`src/rtl/ifetch_queue.sv`:
```
// ifetch_queue: instruction prefetch queue between a variable-latency instruction
// memory and the core's fetch/decode register. Fetches sequential words, holds up
// to DEPTH {inst, pc} entries, flushes queued and in-flight work on a redirect.
// Optional build macro IFETCH_QUEUE_PERF_EN adds perf_dropped/perf_starve/perf_redirects.
module ifetch_queue #(
  parameter int unsigned DEPTH    = 4,
  parameter int unsigned MAX_OUT  = 2,
  parameter logic [31:0] RESET_PC = 32'h0000_0000
) (
  input  logic        clk,
  input  logic        rst,
  input  logic        redirect_valid,
  input  logic [31:0] redirect_pc,
  output logic        imem_req_valid,
  input  logic        imem_req_ready,
  output logic [31:0] imem_req_addr,
  input  logic        imem_rsp_valid,
  input  logic [31:0] imem_rsp_data,
  output logic        out_valid,
  input  logic        out_ready,
  output logic [31:0] out_inst,
  output logic [31:0] out_pc,
  output logic [31:0] out_pc4
`ifdef IFETCH_QUEUE_PERF_EN
  ,
  output logic [31:0] perf_dropped,
  output logic [31:0] perf_starve,
  output logic [31:0] perf_redirects
`endif
);

  localparam int unsigned AW = $clog2(DEPTH);
  localparam int unsigned CW = AW + 1;
  localparam int unsigned SW = CW + 1;
  localparam int unsigned IW = (MAX_OUT > 1) ? $clog2(MAX_OUT) : 1;
  localparam int unsigned OW = $clog2(MAX_OUT + 1);

  logic [31:0]   fpc_q, fpc_d;
  logic [AW-1:0] rptr_q, rptr_d, wptr_q, wptr_d;
  logic [CW-1:0] count_q, count_d;
  logic [IW-1:0] if_rptr_q, if_rptr_d, if_wptr_q, if_wptr_d;
  logic [OW-1:0] outst_q, outst_d, drop_q, drop_d;

  logic [31:0]   q_inst [DEPTH];
  logic [31:0]   q_pc   [DEPTH];
  logic [31:0]   if_pc  [MAX_OUT];

  logic          accept, has_head, pop, push, stale;
  logic [SW-1:0] credit_used;

  // Handshakes, credit check and head-entry outputs
  always_comb begin
    // Slots committed = queued entries + live (non-stale) requests in flight
    credit_used    = SW'(count_q) + SW'(outst_q) - SW'(drop_q);
    imem_req_valid = rst && !redirect_valid && (outst_q < OW'(MAX_OUT))
                     && (credit_used < SW'(DEPTH));
    imem_req_addr  = fpc_q;
    accept         = imem_req_valid && imem_req_ready;
    has_head       = (count_q != '0);
    out_valid      = has_head && !redirect_valid;
    pop            = out_valid && out_ready;
    stale          = imem_rsp_valid && (redirect_valid || (drop_q != '0));
    push           = imem_rsp_valid && !stale;
    out_inst       = has_head ? q_inst[rptr_q] : '0;
    out_pc         = has_head ? q_pc[rptr_q] : '0;
    out_pc4        = has_head ? (q_pc[rptr_q] + 32'd4) : '0;
  end

  // Next-state for fetch address, queue pointers and in-flight bookkeeping
  always_comb begin
    fpc_d     = fpc_q;
    rptr_d    = rptr_q;
    wptr_d    = wptr_q;
    count_d   = count_q;
    if_rptr_d = if_rptr_q;
    if_wptr_d = if_wptr_q;
    outst_d   = outst_q + OW'(accept) - OW'(imem_rsp_valid);
    drop_d    = drop_q;

    if (accept) begin
      fpc_d     = fpc_q + 32'd4;
      if_wptr_d = (if_wptr_q == IW'(MAX_OUT - 1)) ? '0 : if_wptr_q + IW'(1);
    end
    if (imem_rsp_valid) begin
      if_rptr_d = (if_rptr_q == IW'(MAX_OUT - 1)) ? '0 : if_rptr_q + IW'(1);
      if (drop_q != '0) drop_d = drop_q - OW'(1);
    end
    if (push) wptr_d = wptr_q + AW'(1);
    if (pop)  rptr_d = rptr_q + AW'(1);
    if (push && !pop)      count_d = count_q + CW'(1);
    else if (pop && !push) count_d = count_q - CW'(1);

    // A redirect empties the queue and marks every outstanding request stale
    if (redirect_valid) begin
      fpc_d   = redirect_pc & ~32'd3;
      rptr_d  = '0;
      wptr_d  = '0;
      count_d = '0;
      drop_d  = outst_q - OW'(imem_rsp_valid);
    end
  end

  // Control state registers
  always_ff @(posedge clk or negedge rst) begin
    if (!rst) begin
      fpc_q     <= RESET_PC;
      rptr_q    <= '0;
      wptr_q    <= '0;
      count_q   <= '0;
      if_rptr_q <= '0;
      if_wptr_q <= '0;
      outst_q   <= '0;
      drop_q    <= '0;
    end else begin
      fpc_q     <= fpc_d;
      rptr_q    <= rptr_d;
      wptr_q    <= wptr_d;
      count_q   <= count_d;
      if_rptr_q <= if_rptr_d;
      if_wptr_q <= if_wptr_d;
      outst_q   <= outst_d;
      drop_q    <= drop_d;
    end
  end

  // Entry storage; contents are only observed through valid pointers/count
  always_ff @(posedge clk) begin
    if (push) begin
      q_inst[wptr_q] <= imem_rsp_data;
      q_pc[wptr_q]   <= if_pc[if_rptr_q];
    end
    if (accept) if_pc[if_wptr_q] <= fpc_q;
  end

`ifdef IFETCH_QUEUE_PERF_EN
  logic [31:0] perf_dropped_q, perf_starve_q, perf_redirects_q;

  // Saturating event counters
  always_ff @(posedge clk or negedge rst) begin
    if (!rst) begin
      perf_dropped_q   <= '0;
      perf_starve_q    <= '0;
      perf_redirects_q <= '0;
    end else begin
      if (stale && (perf_dropped_q != '1)) perf_dropped_q <= perf_dropped_q + 32'd1;
      if (out_ready && !out_valid && (perf_starve_q != '1)) perf_starve_q <= perf_starve_q + 32'd1;
      if (redirect_valid && (perf_redirects_q != '1)) perf_redirects_q <= perf_redirects_q + 32'd1;
    end
  end

  assign perf_dropped   = perf_dropped_q;
  assign perf_starve    = perf_starve_q;
  assign perf_redirects = perf_redirects_q;
`endif

endmodule

```
`config.mk`:
```
export PLATFORM = ihp-sg13g2
export DESIGN_NAME = ifetch_queue
export DESIGN_NICKNAME = d
export VERILOG_FILES = /design/src/rtl/ifetch_queue.sv
export SDC_FILE = /design/constraint.sdc
export NUM_CORES = 1
export LEC_CHECK = 0
export BUFFER_PORTS_ARGS = -buffer_cell sg13g2_buf_2
export CAP_MARGIN = 0
export CORE_MARGIN = 20
export CORE_UTILIZATION = 48
export CTS_BUF_LIST = sg13g2_buf_8
export DETAILED_ROUTE_END_ITERATION = 8
export PLACE_DENSITY_LB_ADDON = 0.2
export SYNTH_ARGS = -nofsm -noshare
export SYNTH_HDL_FRONTEND = slang
export SYNTH_SLANG_ARGS = --single-unit
```
`constraint.sdc`:
```
create_clock -name clk -period 5.1 [get_ports clk]
set_input_delay 0.51 -clock clk [delete_from_list [all_inputs] [get_ports clk]]
set_output_delay 0.51 -clock clk [all_outputs]
set_load 0.005 [all_outputs]
```
# Word-level counts from Yosys, hierarchy flattened
# Memory sizes are Yosys's and may differ from the RTL's.
# Index checks and enable logic that the tools add are counted.
[classes]
addsub = 14
order_cmp = 2
n_mux = 21
n_reduce_logical = 24
[ops]
columns = ["op", "n"]
rows = [
  ["2-to-1 mux 32 bit", 5],
  ["adder 32 x 3 -> 32 bit, second input constant", 2],
  ["2-to-1 mux 2 bit", 7],
  ["nonzero test 2 bit", 6],
  ["logical AND 1 bit", 10],
  ["2-to-1 mux 3 bit", 3],
  ["2-to-1 mux 1 bit", 6],
  ["nonzero test 3 bit", 2],
  ["adder 2 x 1 -> 2 bit, second input constant", 2],
  ["adder 3 x 2 -> 4 bit", 1],
  ["zero test 1 bit", 4],
  ["less-than comparator 4 x 3 -> 1 bit, second input constant", 1],
  ["subtractor 2 x 1 -> 2 bit", 2],
  ["subtractor 4 x 2 -> 4 bit", 1],
  ["adder 3 x 1 -> 3 bit, second input constant", 1],
  ["subtractor 3 x 1 -> 3 bit, second input constant", 1],
  ["adder 1 bit, second input constant", 2],
  ["adder 2 x 1 -> 2 bit", 1],
  ["less-than comparator 2 bit, second input constant", 1],
  ["AND reduction 2 bit", 1],
  ["subtractor 2 x 1 -> 2 bit, second input constant", 1],
  ["logical OR 1 bit", 1],
]
[totals]
reg_bits = 45
ramBits = 320
inputBits = 70
output_inout_bits = 130
mem_count = 3
[memory_table]
columns = ["memory", "words", "word_bits", "read_ports", "rd_ports_with_merged_regs", "wr", "line", "text"]
rows = [
  ["q_inst", 4, 32, 1, 0, 1, "44", "logic [31:0] q_inst [DEPTH];"],
  ["q_pc", 4, 32, 1, 0, 1, "45", "logic [31:0] q_pc [DEPTH];"],
  ["if_pc", 2, 32, 1, 0, 1, "46", "logic [31:0] if_pc [MAX_OUT];"],
]

# Depth between registers and ports, before layout
# Gate-level depths: netlist of the first run.
[depth]
ltp_word = 10
ltp_mapped = 11
ltp_nobuf = 7

# Worst setup path before layout of the first run
# Ideal clock, no wire load.
[synth_timing]
path_kind = "register to output"
from = "register rptr_q[0]"
to = "output port out_pc4[29]"
arrival_time_ps = 1516
setup_slack_ps = 3074
path_stages_with_launch = 11
n_path_buf = 3
cell_sequence = "dfrbpq_1 buf_16 mux4_1 and4_1 buf_8 nand3_1 buf_2 nor4_2 nand4_1 xor2_1 nor2_1"
[synth_via]
elab_chain_cells = 3
[synth_rtl]
columns = ["element", "line", "text"]
rows = [
  ["from (decl)", "39", "logic [AW-1:0] rptr_q, rptr_d, wptr_q, wptr_d;"],
  ["from (signal assigned)", "116", "rptr_q <= rptr_d;"],
  ["memory read (4 x 32 bit)", "n/a", ""],
  ["adder 32 x 3 -> 32 bit", "66", "out_pc4 = has_head ? (q_pc[rptr_q] + 32'd4) : '0;"],
  ["2-to-1 mux 32 bit", "66", ""],
  ["to (decl)", "23", "output logic [31:0] out_pc4"],
]
# No other way between the ends.

# Final worst setup path of the first run
# Ends and elaborated chain as after synthesis.

==> results.yml, run 1 <==
outcome:
  status: "finished, final reports clean"
route:
  firstDrtPassIters: 4
  wl_per_cell_microns: 27.0
  final_antenna_net_count: 0
  drc_errors: 0
  route.metal3.wl_mm: 26.5
  vias_per_cell: 5.72
  wl_metal2_mm: 27.6
  routed_wl_mm: 55.1
  drtIter0Drc: 457
  vias: 11600
  wl_metal4_microns: 973
synth:
  yosysTopAreaCellShare: 0.554
  synth.cell_area_sq_mm: 0.0310
  yosys.area.top_type: "dfrbpq_1"
  synthTopCellsByArea: "dfrbpq_1 (55%), mux2_1 (11%), mux4_1 (7.6%)"
  ys_warn_count: 1
  synth_cells: 1470
  synth_common_cells: "dfrbpq_1 (351), mux2_1 (191), nand2_1 (146)"
  avgSynthCellArea_sq_um: 21.1
  synth_flop_cell: "dfrbpq_1"
  synth.distinct_cells: 35
  ys_ff_latch: 351
  yosysMostFrequentCell: "dfrbpq_1"
  ys_seq_area_frac: 0.554
critical_path:
  crit_top_cell: "buf_1"
  crit_arrival_ns: 2.92
  path_buf_inv: 4
  worstPathRequired_ns: 4.59
  cp_max_fo: 8
  path_cells: "buf_1, buf_1, buf_1, mux4_1, and4_1, nand2_1, nor4_2, nand4_1, xor2_1, nor2_1, buf_2"
  critPathKind: "reg -> out"
  cp-start-kind: "flop"
  cpLargestDelayFamily: "buffers and inverters"
  slowest_stage: "buf_1"
  slowest_delay_ns: 0.40
  critPathCaptureType: "output pin"
cells_and_area:
  final_area_sq_mm: 0.0361
  drive_gt1_frac: 0.124
  nNetsFinal: 2103
  synthToLayoutAreaGrowth_pct: 16.4
  antenna_cells: 0
global_routing:
  antenna_found_initial: 0
  grt_pass1_vias: 12600
  grt-ovfl-total: 0
  grt_pass1_wl_mm: 85.4
  grt_max_degree: 9
  grt_usage: 0.0824
clocking:
  h-tree-depth: 3
  cts_buffers: 53
  cts_setup_buffers: 0
  cts.sink_count: 351
  clk_path_buf_depth: 3
  cts-resized-gates: 0
  cts.reportedPaths.clkPinSlew_ns: 0.03
  cts_hold_buf: 0
  cts_tree: "done"
  clock_latency_ns: 0.30
  cts.root.buffer_cell: "buf_8"
placement:
  dpl-instance-area_sq_mm: 0.0348
  port_buffers: 191
  dp_slack_ns: 1.95
  routabilityCongestion: 0.520
  hpwl_mm: 43.2
sta:
  setup_ws_ns: 1.67
  fin_tns_setup_ns: 0
  max_clock_freq_mhz: 292
  grt_setup_unrepaired: "no"
  slew_viol_final: 0
  fin_crit_ns: 3.43
  fanout_violations: 0
  max_slew.worst_pin.slew_ns: 0.427
  setup_violations: 0
  slew_headroom: 0.830
  finalHoldViolCount: 0
  fin_crit_sh: 0.672
  fin_skew_ns: 0.00939
die:
  initial_core_util: 0.490
  taps: 0
  die_area_sq_mm: 0.0866
  die_w_microns: 294
  pin_count: 200
  die_h_microns: 294
  core.rowCount: 66
  core_sq_mm: 0.0633
power_and_ir_drop:
  total_leakage_power_uw: 1.89
  p_total_uw: 8380
  ir_worst_vdd_v: 0.00264
  power_density_mw_per_mm2: 232
hold_path:
  hp-class: "reg -> reg"
flow_run:
  timing.max_cap.violations: 0
==> final cells by class <==
cell class	instances	area, sq um
Fill cell	3359	27200
Sequential cell	351	17200
Multi-Input combinational cell	974	12500
Timing Repair Buffer	327	2720
Tie cell	314	2280
Clock buffer	57	1340
Inverter	12	65.3
Clock inverter	1	5.44
==> where the power goes <==
part	internal [uW]	switching [uW]	total, uW
Clock	823	668	1490
Sequential	4890	309	5200
Combinational	941	742	1680
Total	6660	1720	8380
==> sequential cells by signal (all words and copies together) (netlist names) <==
signal and cells:
outst_q 2, q_pc 120, rptr_q 2, q_inst 128, count_q 3, wptr_q 2
if_rptr_q 1, if_wptr_q 1, imem_req_addr 30, drop_q 2, if_pc 60
==> worst reg2reg max path: cells and delay by family, from the launching register on <==
| family | cells | stage delay (ns) |
|---|---|---|
| AOI/OAI and AO/OA | 1 | 0.20 |
| xor gates and xnor gates | 2 | 0.28 |
| buffers and inverters | 4 | 0.91 |
| DFF | 1 | 0.21 |
| muxes | 1 | 0.21 |
| and+or+nand+nor | 3 | 0.89 |
==> worst paths after layout <==
kind	start	end	slack (ns)	cells past startpoint
setup / recovery	rptr_q[0]	out_pc4[29]	1.67	11
hold / removal	q_pc[0][17]	q_pc[0][17]	0.28	2
setup reg to reg	drop_q[1]	if_pc[1][26]	2.28	11
hold reg to reg	q_pc[0][17]	q_pc[0][17]	0.28	2
max in group asynchronous	rst	wptr_q[1]	3.87	4
min in group asynchronous	rst	imem_req_addr[23]	0.45	1
==> metrics by stage <==
| stage | hold WS (ns) | util | instances |
|---|---|---|---|
| after floorplan | 0.262 | - | 1782 |
| after global routing | 0.298 | 0.570 | 2036 |
| after global placement | 0.271 | 0.549 | 1978 |
| after detailed placement | 0.276 | 0.549 | 1978 |
| final | 0.283 | 0.570 | 2036 |
| after CTS | 0.285 | 0.570 | 2036 |
==> cells by family (layout without fill, tap and decap cells) <==
| family | count (synthesis) | after routing | synth area share |
|---|---|---|---|
| buffers and inverters | 143 | 397 | 0.0421 |
| other | 2 | 314 | 0.000468 |
| multiplexers | 253 | 253 | 0.188 |
| AND/OR/NAND/NOR | 428 | 428 | 0.117 |
| AO/OA/AOI/OAI | 226 | 226 | 0.0672 |
| XOR/XNOR | 67 | 67 | 0.0313 |
| flip-flops | 351 | 351 | 0.554 |
==> layout by cell type (no fill, tap or decap), types with 11 or more instances in the layout <==
| cell | instances |
|---|---|
| xnor2_1 | 48 |
| buf_1 | 136 |
| nand2b_1 | 11 |
| buf_8 | 57 |
| a21oi_1 | 92 |
| o21ai_1 | 123 |
| nor2b_1 | 103 |
| nand3_1 | 27 |
| mux4_1 | 62 |
| dfrbpq_1 | 351 |
| xor2_1 | 19 |
| nand2_1 | 146 |
| nor2_1 | 82 |
| mux2_1 | 191 |
| nand4_1 | 12 |
| buf_2 | 191 |
| inv_1 | 13 |
| tiehi | 308 |
==> metal layers <==
layer   vias to the layer above  global-route usage  part of all wire
Metal2                     5249               0.186              0.50
Metal4                        0             0.00144             0.018
Metal1                     6267                   -                 -
Metal5                        -                   0                 0
Metal3                      124               0.146              0.48
(Power assumes the default switching activity.)
==> inputs of run 2 (changes only) <==
Clock period 5.1 ns to 3.2 ns, I/O delays scaled along.
==> run 2 against run 1 <==
Global-route usage about the same. Flip-flop and latch count unchanged. Worst hold slack worse by 0.097 ns. Utilization up 0.11 points. Combinational power up 60%. Cell area up 0.20%. Critical path type unchanged. Critical endpoint unchanged. Highest routed layer unchanged.
==> results.yml, run 2 (same netlist as run 1, synthesis figures left out) <==
critical_path:
  ff2ff_path_depth: 10
  crit_arrival_ns: 2.62
  r2r-end: "if_pc[1][31]"
  critPathCaptureType: "output pin"
  path_cells: "buf_2, buf_2, buf_2, mux4_1, nand3_1, or3_1, nor4_2, nand4_1, xor2_1, nor2_1, buf_2"
  crit_top_cell: "buf_2"
  r2r-start: "drop_q[1]"
  slowest_delay_ns: 0.37
  critPathKind: "reg -> out"
  slowest_stage: "dfrbpq_1"
  worstPathRequired_ns: 2.88
  cp_max_fo: 8
  r2r_setup_slack_ns: 0.74
  cp-start-kind: "flop"
hold_path:
  hold_path_end: "imem_req_addr[26]"
  min_path_cells: 3
  hp-class: "in -> reg"
  holdCritStartpoint: "redirect_pc[26]"
route:
  wl_metal2_mm: 27.6
  routed_wl_mm: 55.1
  wl_per_cell_microns: 27.0
  wl_metal4_mm: 1.25
  drtIter0Drc: 458
  vias_per_cell: 5.70
  firstDrtPassIters: 4
  route.metal3.wl_mm: 26.2
  final_antenna_net_count: 0
  drc_errors: 0
  vias: 11600
cells_and_area:
  largest_registers: "q_inst (128), q_pc (120), if_pc (60)"
  drive_gt1_frac: 0.130
  mostFrequentLayoutCell: "dfrbpq_1"
  largest_reg_flops: 128
  synthToLayoutAreaGrowth_pct: 16.6
  final-instance-count-excl-fill: 2042
  final_area_sq_mm: 0.0362
  fill_cells: 3289
  regMostFlops: "q_inst"
  antenna_cells: 0
  final_cell_mix: "dfrbpq_1 (351), tiehi (308), buf_2 (203)"
  nNetsFinal: 2109
global_routing:
  busiest_layer: "Metal2"
  antenna_found_initial: 0
  grt_pass1_wl_mm: 85.3
  grt_max_degree: 9
  grt_pass1_vias: 12600
  grt_use_metal3: 0.143
  metal4_usage: 0.00513
  use_metal2: 0.187
  grt-ovfl-total: 0
  grt_usage: 0.0827
clocking:
  cts.sink_count: 351
  clk_path_buf_depth: 3
  cts-resized-gates: 0
  cts_buffers: 53
  h-tree-depth: 3
  cts.root.buffer_cell: "buf_8"
  cts_hold_buf: 0
  clock_latency_ns: 0.30
  cts.reportedPaths.clkPinSlew_ns: 0.03
  cts_setup_buffers: 0
  cts_tree: "done"
placement:
  routabilityCongestion: 0.531
  dpl-instance-area_sq_mm: 0.0349
  port_buffers: 191
  hpwl_mm: 43.5
  dp_cells: 1984
die:
  die_area_sq_mm: 0.0866
  initial_core_util: 0.490
  pin_count: 200
  die_h_microns: 294
  die_w_microns: 294
  core_sq_mm: 0.0633
  core.rowCount: 66
  taps: 0
power_and_ir_drop:
  p_total_uw: 13400
  power_density_mw_per_mm2: 369
  ir_worst_vdd_v: 0.00435
  total_leakage_power_uw: 1.90
sta:
  slew_viol_final: 0
  fin_tns_setup_ns: 0
  fin_skew_ns: 0.00706
  max_slew.worst_pin.slew_ns: 0.417
  fin_crit_ns: 2.94
  fin_crit_sh: 0.920
  max_clock_freq_mhz: 340
  setup_violations: 0
  fin_hold_ws_ns: 0.186
  grt_setup_unrepaired: "no"
  fanout_violations: 0
  slew_headroom: 0.834
  finalHoldViolCount: 0
flow_run:
  timing.max_cap.violations: 0
outcome:
  status: "finished, final reports clean"
## run 2: cell count changes in the layout (fill, tap and decap cells not counted)
| cell | change |
|---|---|
| buf_2 | +12 |
| buf_1 | -7 |
| buf_4 | +1 |
## run 2: per-layer routing
metal / share of wire / up-vias
Metal2: 0.50 / 5233
Metal1: - / 6271
Metal5: 0 / -
Metal3: 0.48 / 135
Metal4: 0.023 / 0
## run 2: through the flow
| stage | setup slack, ns | utilization |
|---|---|---|
| floorplan | 1.36 | - |
| detailed placement | 0.546 | 0.550 |
| global route | 0.0546 | 0.572 |
| global placement | 0.587 | 0.550 |
| finish | 0.256 | 0.572 |
| CTS | 0.209 | 0.572 |
## run 2: worst max-delay path by stage
stage	start	end	slack, ns
global route	rptr_q[0]	out_pc4[29]	0.05
CTS	rptr_q[0]	out_pc4[29]	0.21
finish	rptr_q[0]	out_pc4[29]	0.26
floorplan	rptr_q[0]	out_pc4[29]	1.36
global placement	rptr_q[0]	out_pc4[29]	0.59
detailed placement	rptr_q[0]	out_pc4[29]	0.55
## run 2: worst max-delay path, delay by kind of cell (launching register included)
family | cells | cell delay (ns)
DFF | 1 | 0.37
xor gates and xnor gates | 1 | 0.13
muxes | 1 | 0.24
buffers and inverters | 4 | 0.77
and+or+nand+nor | 5 | 0.81
## run 2: area by class of cell
class | count | area [sq um] | area share
Clock inverter | 1 | 5.44 | 0.000150
Clock buffer | 57 | 1340 | 0.0371
Sequential cell | 351 | 17200 | 0.475
Inverter | 12 | 65.3 | 0.00180
Tie cell | 314 | 2280 | 0.0629
Timing Repair Buffer | 333 | 2790 | 0.0771
Multi-Input combinational cell | 974 | 12500 | 0.346
## run 2: report_power, final
part	switching [uW]	total (uW)	internal, uW
clock network	1070	2380	1310
registers	505	8300	7800
logic	1180	2680	1500
total	2750	13400	10600
==> inputs of run 3 (changes only) <==
Settings changed: RECOVER_POWER from default to 25.
==> run 3 against run 2 <==
Setup slack got worse by 0.0013 ns. Critical path depth is the same. Total power about the same. Count of clock-buffer cells in the layout did not move. Highest routed layer is now Metal5. Cell area down 0.17%. Clock power about the same. Die area did not move. Sequential share of layout area increased by 0.081 points.
==> results.yml, run 3 (same netlist as run 1, synthesis figures left out) <==
clocking:
  h-tree-depth: 3
  cts.reportedPaths.clkPinSlew_ns: 0.03
  clock_latency_ns: 0.30
  cts_tree: "done"
  cts.sink_count: 351
  clk_path_buf_depth: 3
  cts_buffers: 53
  cts-resized-gates: 0
  cts_setup_buffers: 0
  cts.root.buffer_cell: "buf_8"
  cts_hold_buf: 0
die:
  initial_core_util: 0.490
  core_sq_mm: 0.0633
  die_w_microns: 294
  die_area_sq_mm: 0.0866
  pin_count: 200
  core.rowCount: 66
  taps: 0
  die_h_microns: 294
flow_run:
  timing.max_cap.violations: 0
critical_path:
  crit_arrival_ns: 2.63
  r2r-start: "drop_q[1]"
  r2r_setup_slack_ns: 0.76
  path_cells: "buf_2, buf_2, buf_2, mux4_1, nand3_1, or3_1, nor4_2, nand4_1, xor2_1, nor2_1, buf_2"
  cp_max_fo: 8
  crit_top_cell: "buf_2"
  slowest_stage: "dfrbpq_1"
  worstPathRequired_ns: 2.88
  critPathCaptureType: "output pin"
  critPathKind: "reg -> out"
  cpLargestDelayFamily: "simple AND/OR/NAND/NOR gates"
  slowest_delay_ns: 0.37
  ff2ff_path_depth: 10
  r2r-end: "if_pc[0][29]"
  path_buf_inv: 4
  cp-start-kind: "flop"
cells_and_area:
  antenna_cells: 0
  drive_gt1_frac: 0.114
  mostFrequentLayoutCell: "dfrbpq_1"
  nNetsFinal: 2109
  largest_reg_flops: 128
  regMostFlops: "q_inst"
  largest_registers: "q_inst (128), q_pc (120), if_pc (60)"
  final_cell_mix: "dfrbpq_1 (351), tiehi (308), mux2_1 (191)"
  final_util: 0.571
  synthToLayoutAreaGrowth_pct: 16.4
route:
  drtIter0Drc: 458
  firstDrtPassIters: 4
  vias: 11700
  routed_wl_mm: 55.0
  final_antenna_net_count: 0
  drc_errors: 0
  vias_per_cell: 5.71
  wl_per_cell_microns: 27.0
sta:
  fin_skew_ns: 0.00763
  finalHoldViolCount: 0
  max_clock_freq_mhz: 340
  max_slew.worst_pin.slew_ns: 0.417
  fin_crit_sh: 0.920
  fanout_violations: 0
  slew_headroom: 0.834
  slew_viol_final: 0
  fin_hold_ws_ns: 0.189
  setup_violations: 0
  grt_setup_unrepaired: "no"
  fin_tns_setup_ns: 0
  fin_crit_ns: 2.95
global_routing:
  grt_usage: 0.0827
  grt_max_degree: 9
  grt-ovfl-total: 0
  grt_pass1_vias: 12600
  antenna_found_initial: 0
  grt_pass1_wl_mm: 85.3
placement:
  routabilityCongestion: 0.531
  port_buffers: 191
  hpwl_mm: 43.5
power_and_ir_drop:
  ir_worst_vdd_v: 0.00436
  power_density_mw_per_mm2: 369
  total_leakage_power_uw: 1.89
  p_total_uw: 13400
hold_path:
  hp-class: "in -> reg"
  holdCritStartpoint: "redirect_pc[26]"
  min_path_cells: 3
  hold_path_end: "imem_req_addr[26]"
outcome:
  status: "finished, final reports clean"
-- run 3: area by class of cell --
class / count / area, sq um
Clock buffer: 57 / 1340
Clock inverter: 1 / 5.44
Fill cell: 3308 / 27200
Inverter: 12 / 65.3
Multi-Input combinational cell: 974 / 12500
Sequential cell: 351 / 17200
Tie cell: 314 / 2280
Timing Repair Buffer: 333 / 2730
-- run 3: worst register-to-register path, stage delays in order (launching register included) --
cell      delay [ns]
dfrbpq_1        0.21
buf_1           0.14
xnor2_1         0.15
xnor2_1         0.12
o21ai_1         0.20
nand4_1         0.35
and2_1          0.23
nor3_2          0.25
buf_4           0.23
buf_1           0.24
mux2_1          0.22
-- run 3: layer usage --
layer / track usage / wire length [microns] / share of wire / vias up
Metal4: 0.00513 / 1300 / 0.024 / 4
Metal5: 0 / 22 / 0.00040 / -
Metal3: 0.143 / 26300 / 0.48 / 145
Metal1: - / - / - / 6276
Metal2: 0.187 / 27400 / 0.50 / 5233
-- run 3: through the flow --
stage | cells | area, sq um | worst slack (ns)
floorplan | 1782 | 33300 | 1.36
global placement | 1984 | 34900 | 0.587
detailed placement | 1984 | 34900 | 0.546
CTS | 2042 | 36200 | 0.209
global route | 2042 | 36100 | 0.0546
finish | 2042 | 36100 | 0.255
-- run 3: power by group --
group          switching, uW  internal, uW  total, uW
clock                   1070          1310       2380
sequential               505          7800       8300
combinational           1180          1490       2670
total                   2750         10600      13400
-- run 3: worst max path at each step --
stage,start,endpoint,slack [ns],cells after the start
6_report,rptr_q[0],out_pc4[29],0.25,11
5_1_grt,rptr_q[0],out_pc4[29],0.05,11
4_1_cts,rptr_q[0],out_pc4[29],0.21,11
3_5_place_dp,rptr_q[0],out_pc4[29],0.55,11
3_3_place_gp,rptr_q[0],out_pc4[29],0.59,11
2_1_floorplan,rptr_q[0],out_pc4[29],1.36,10
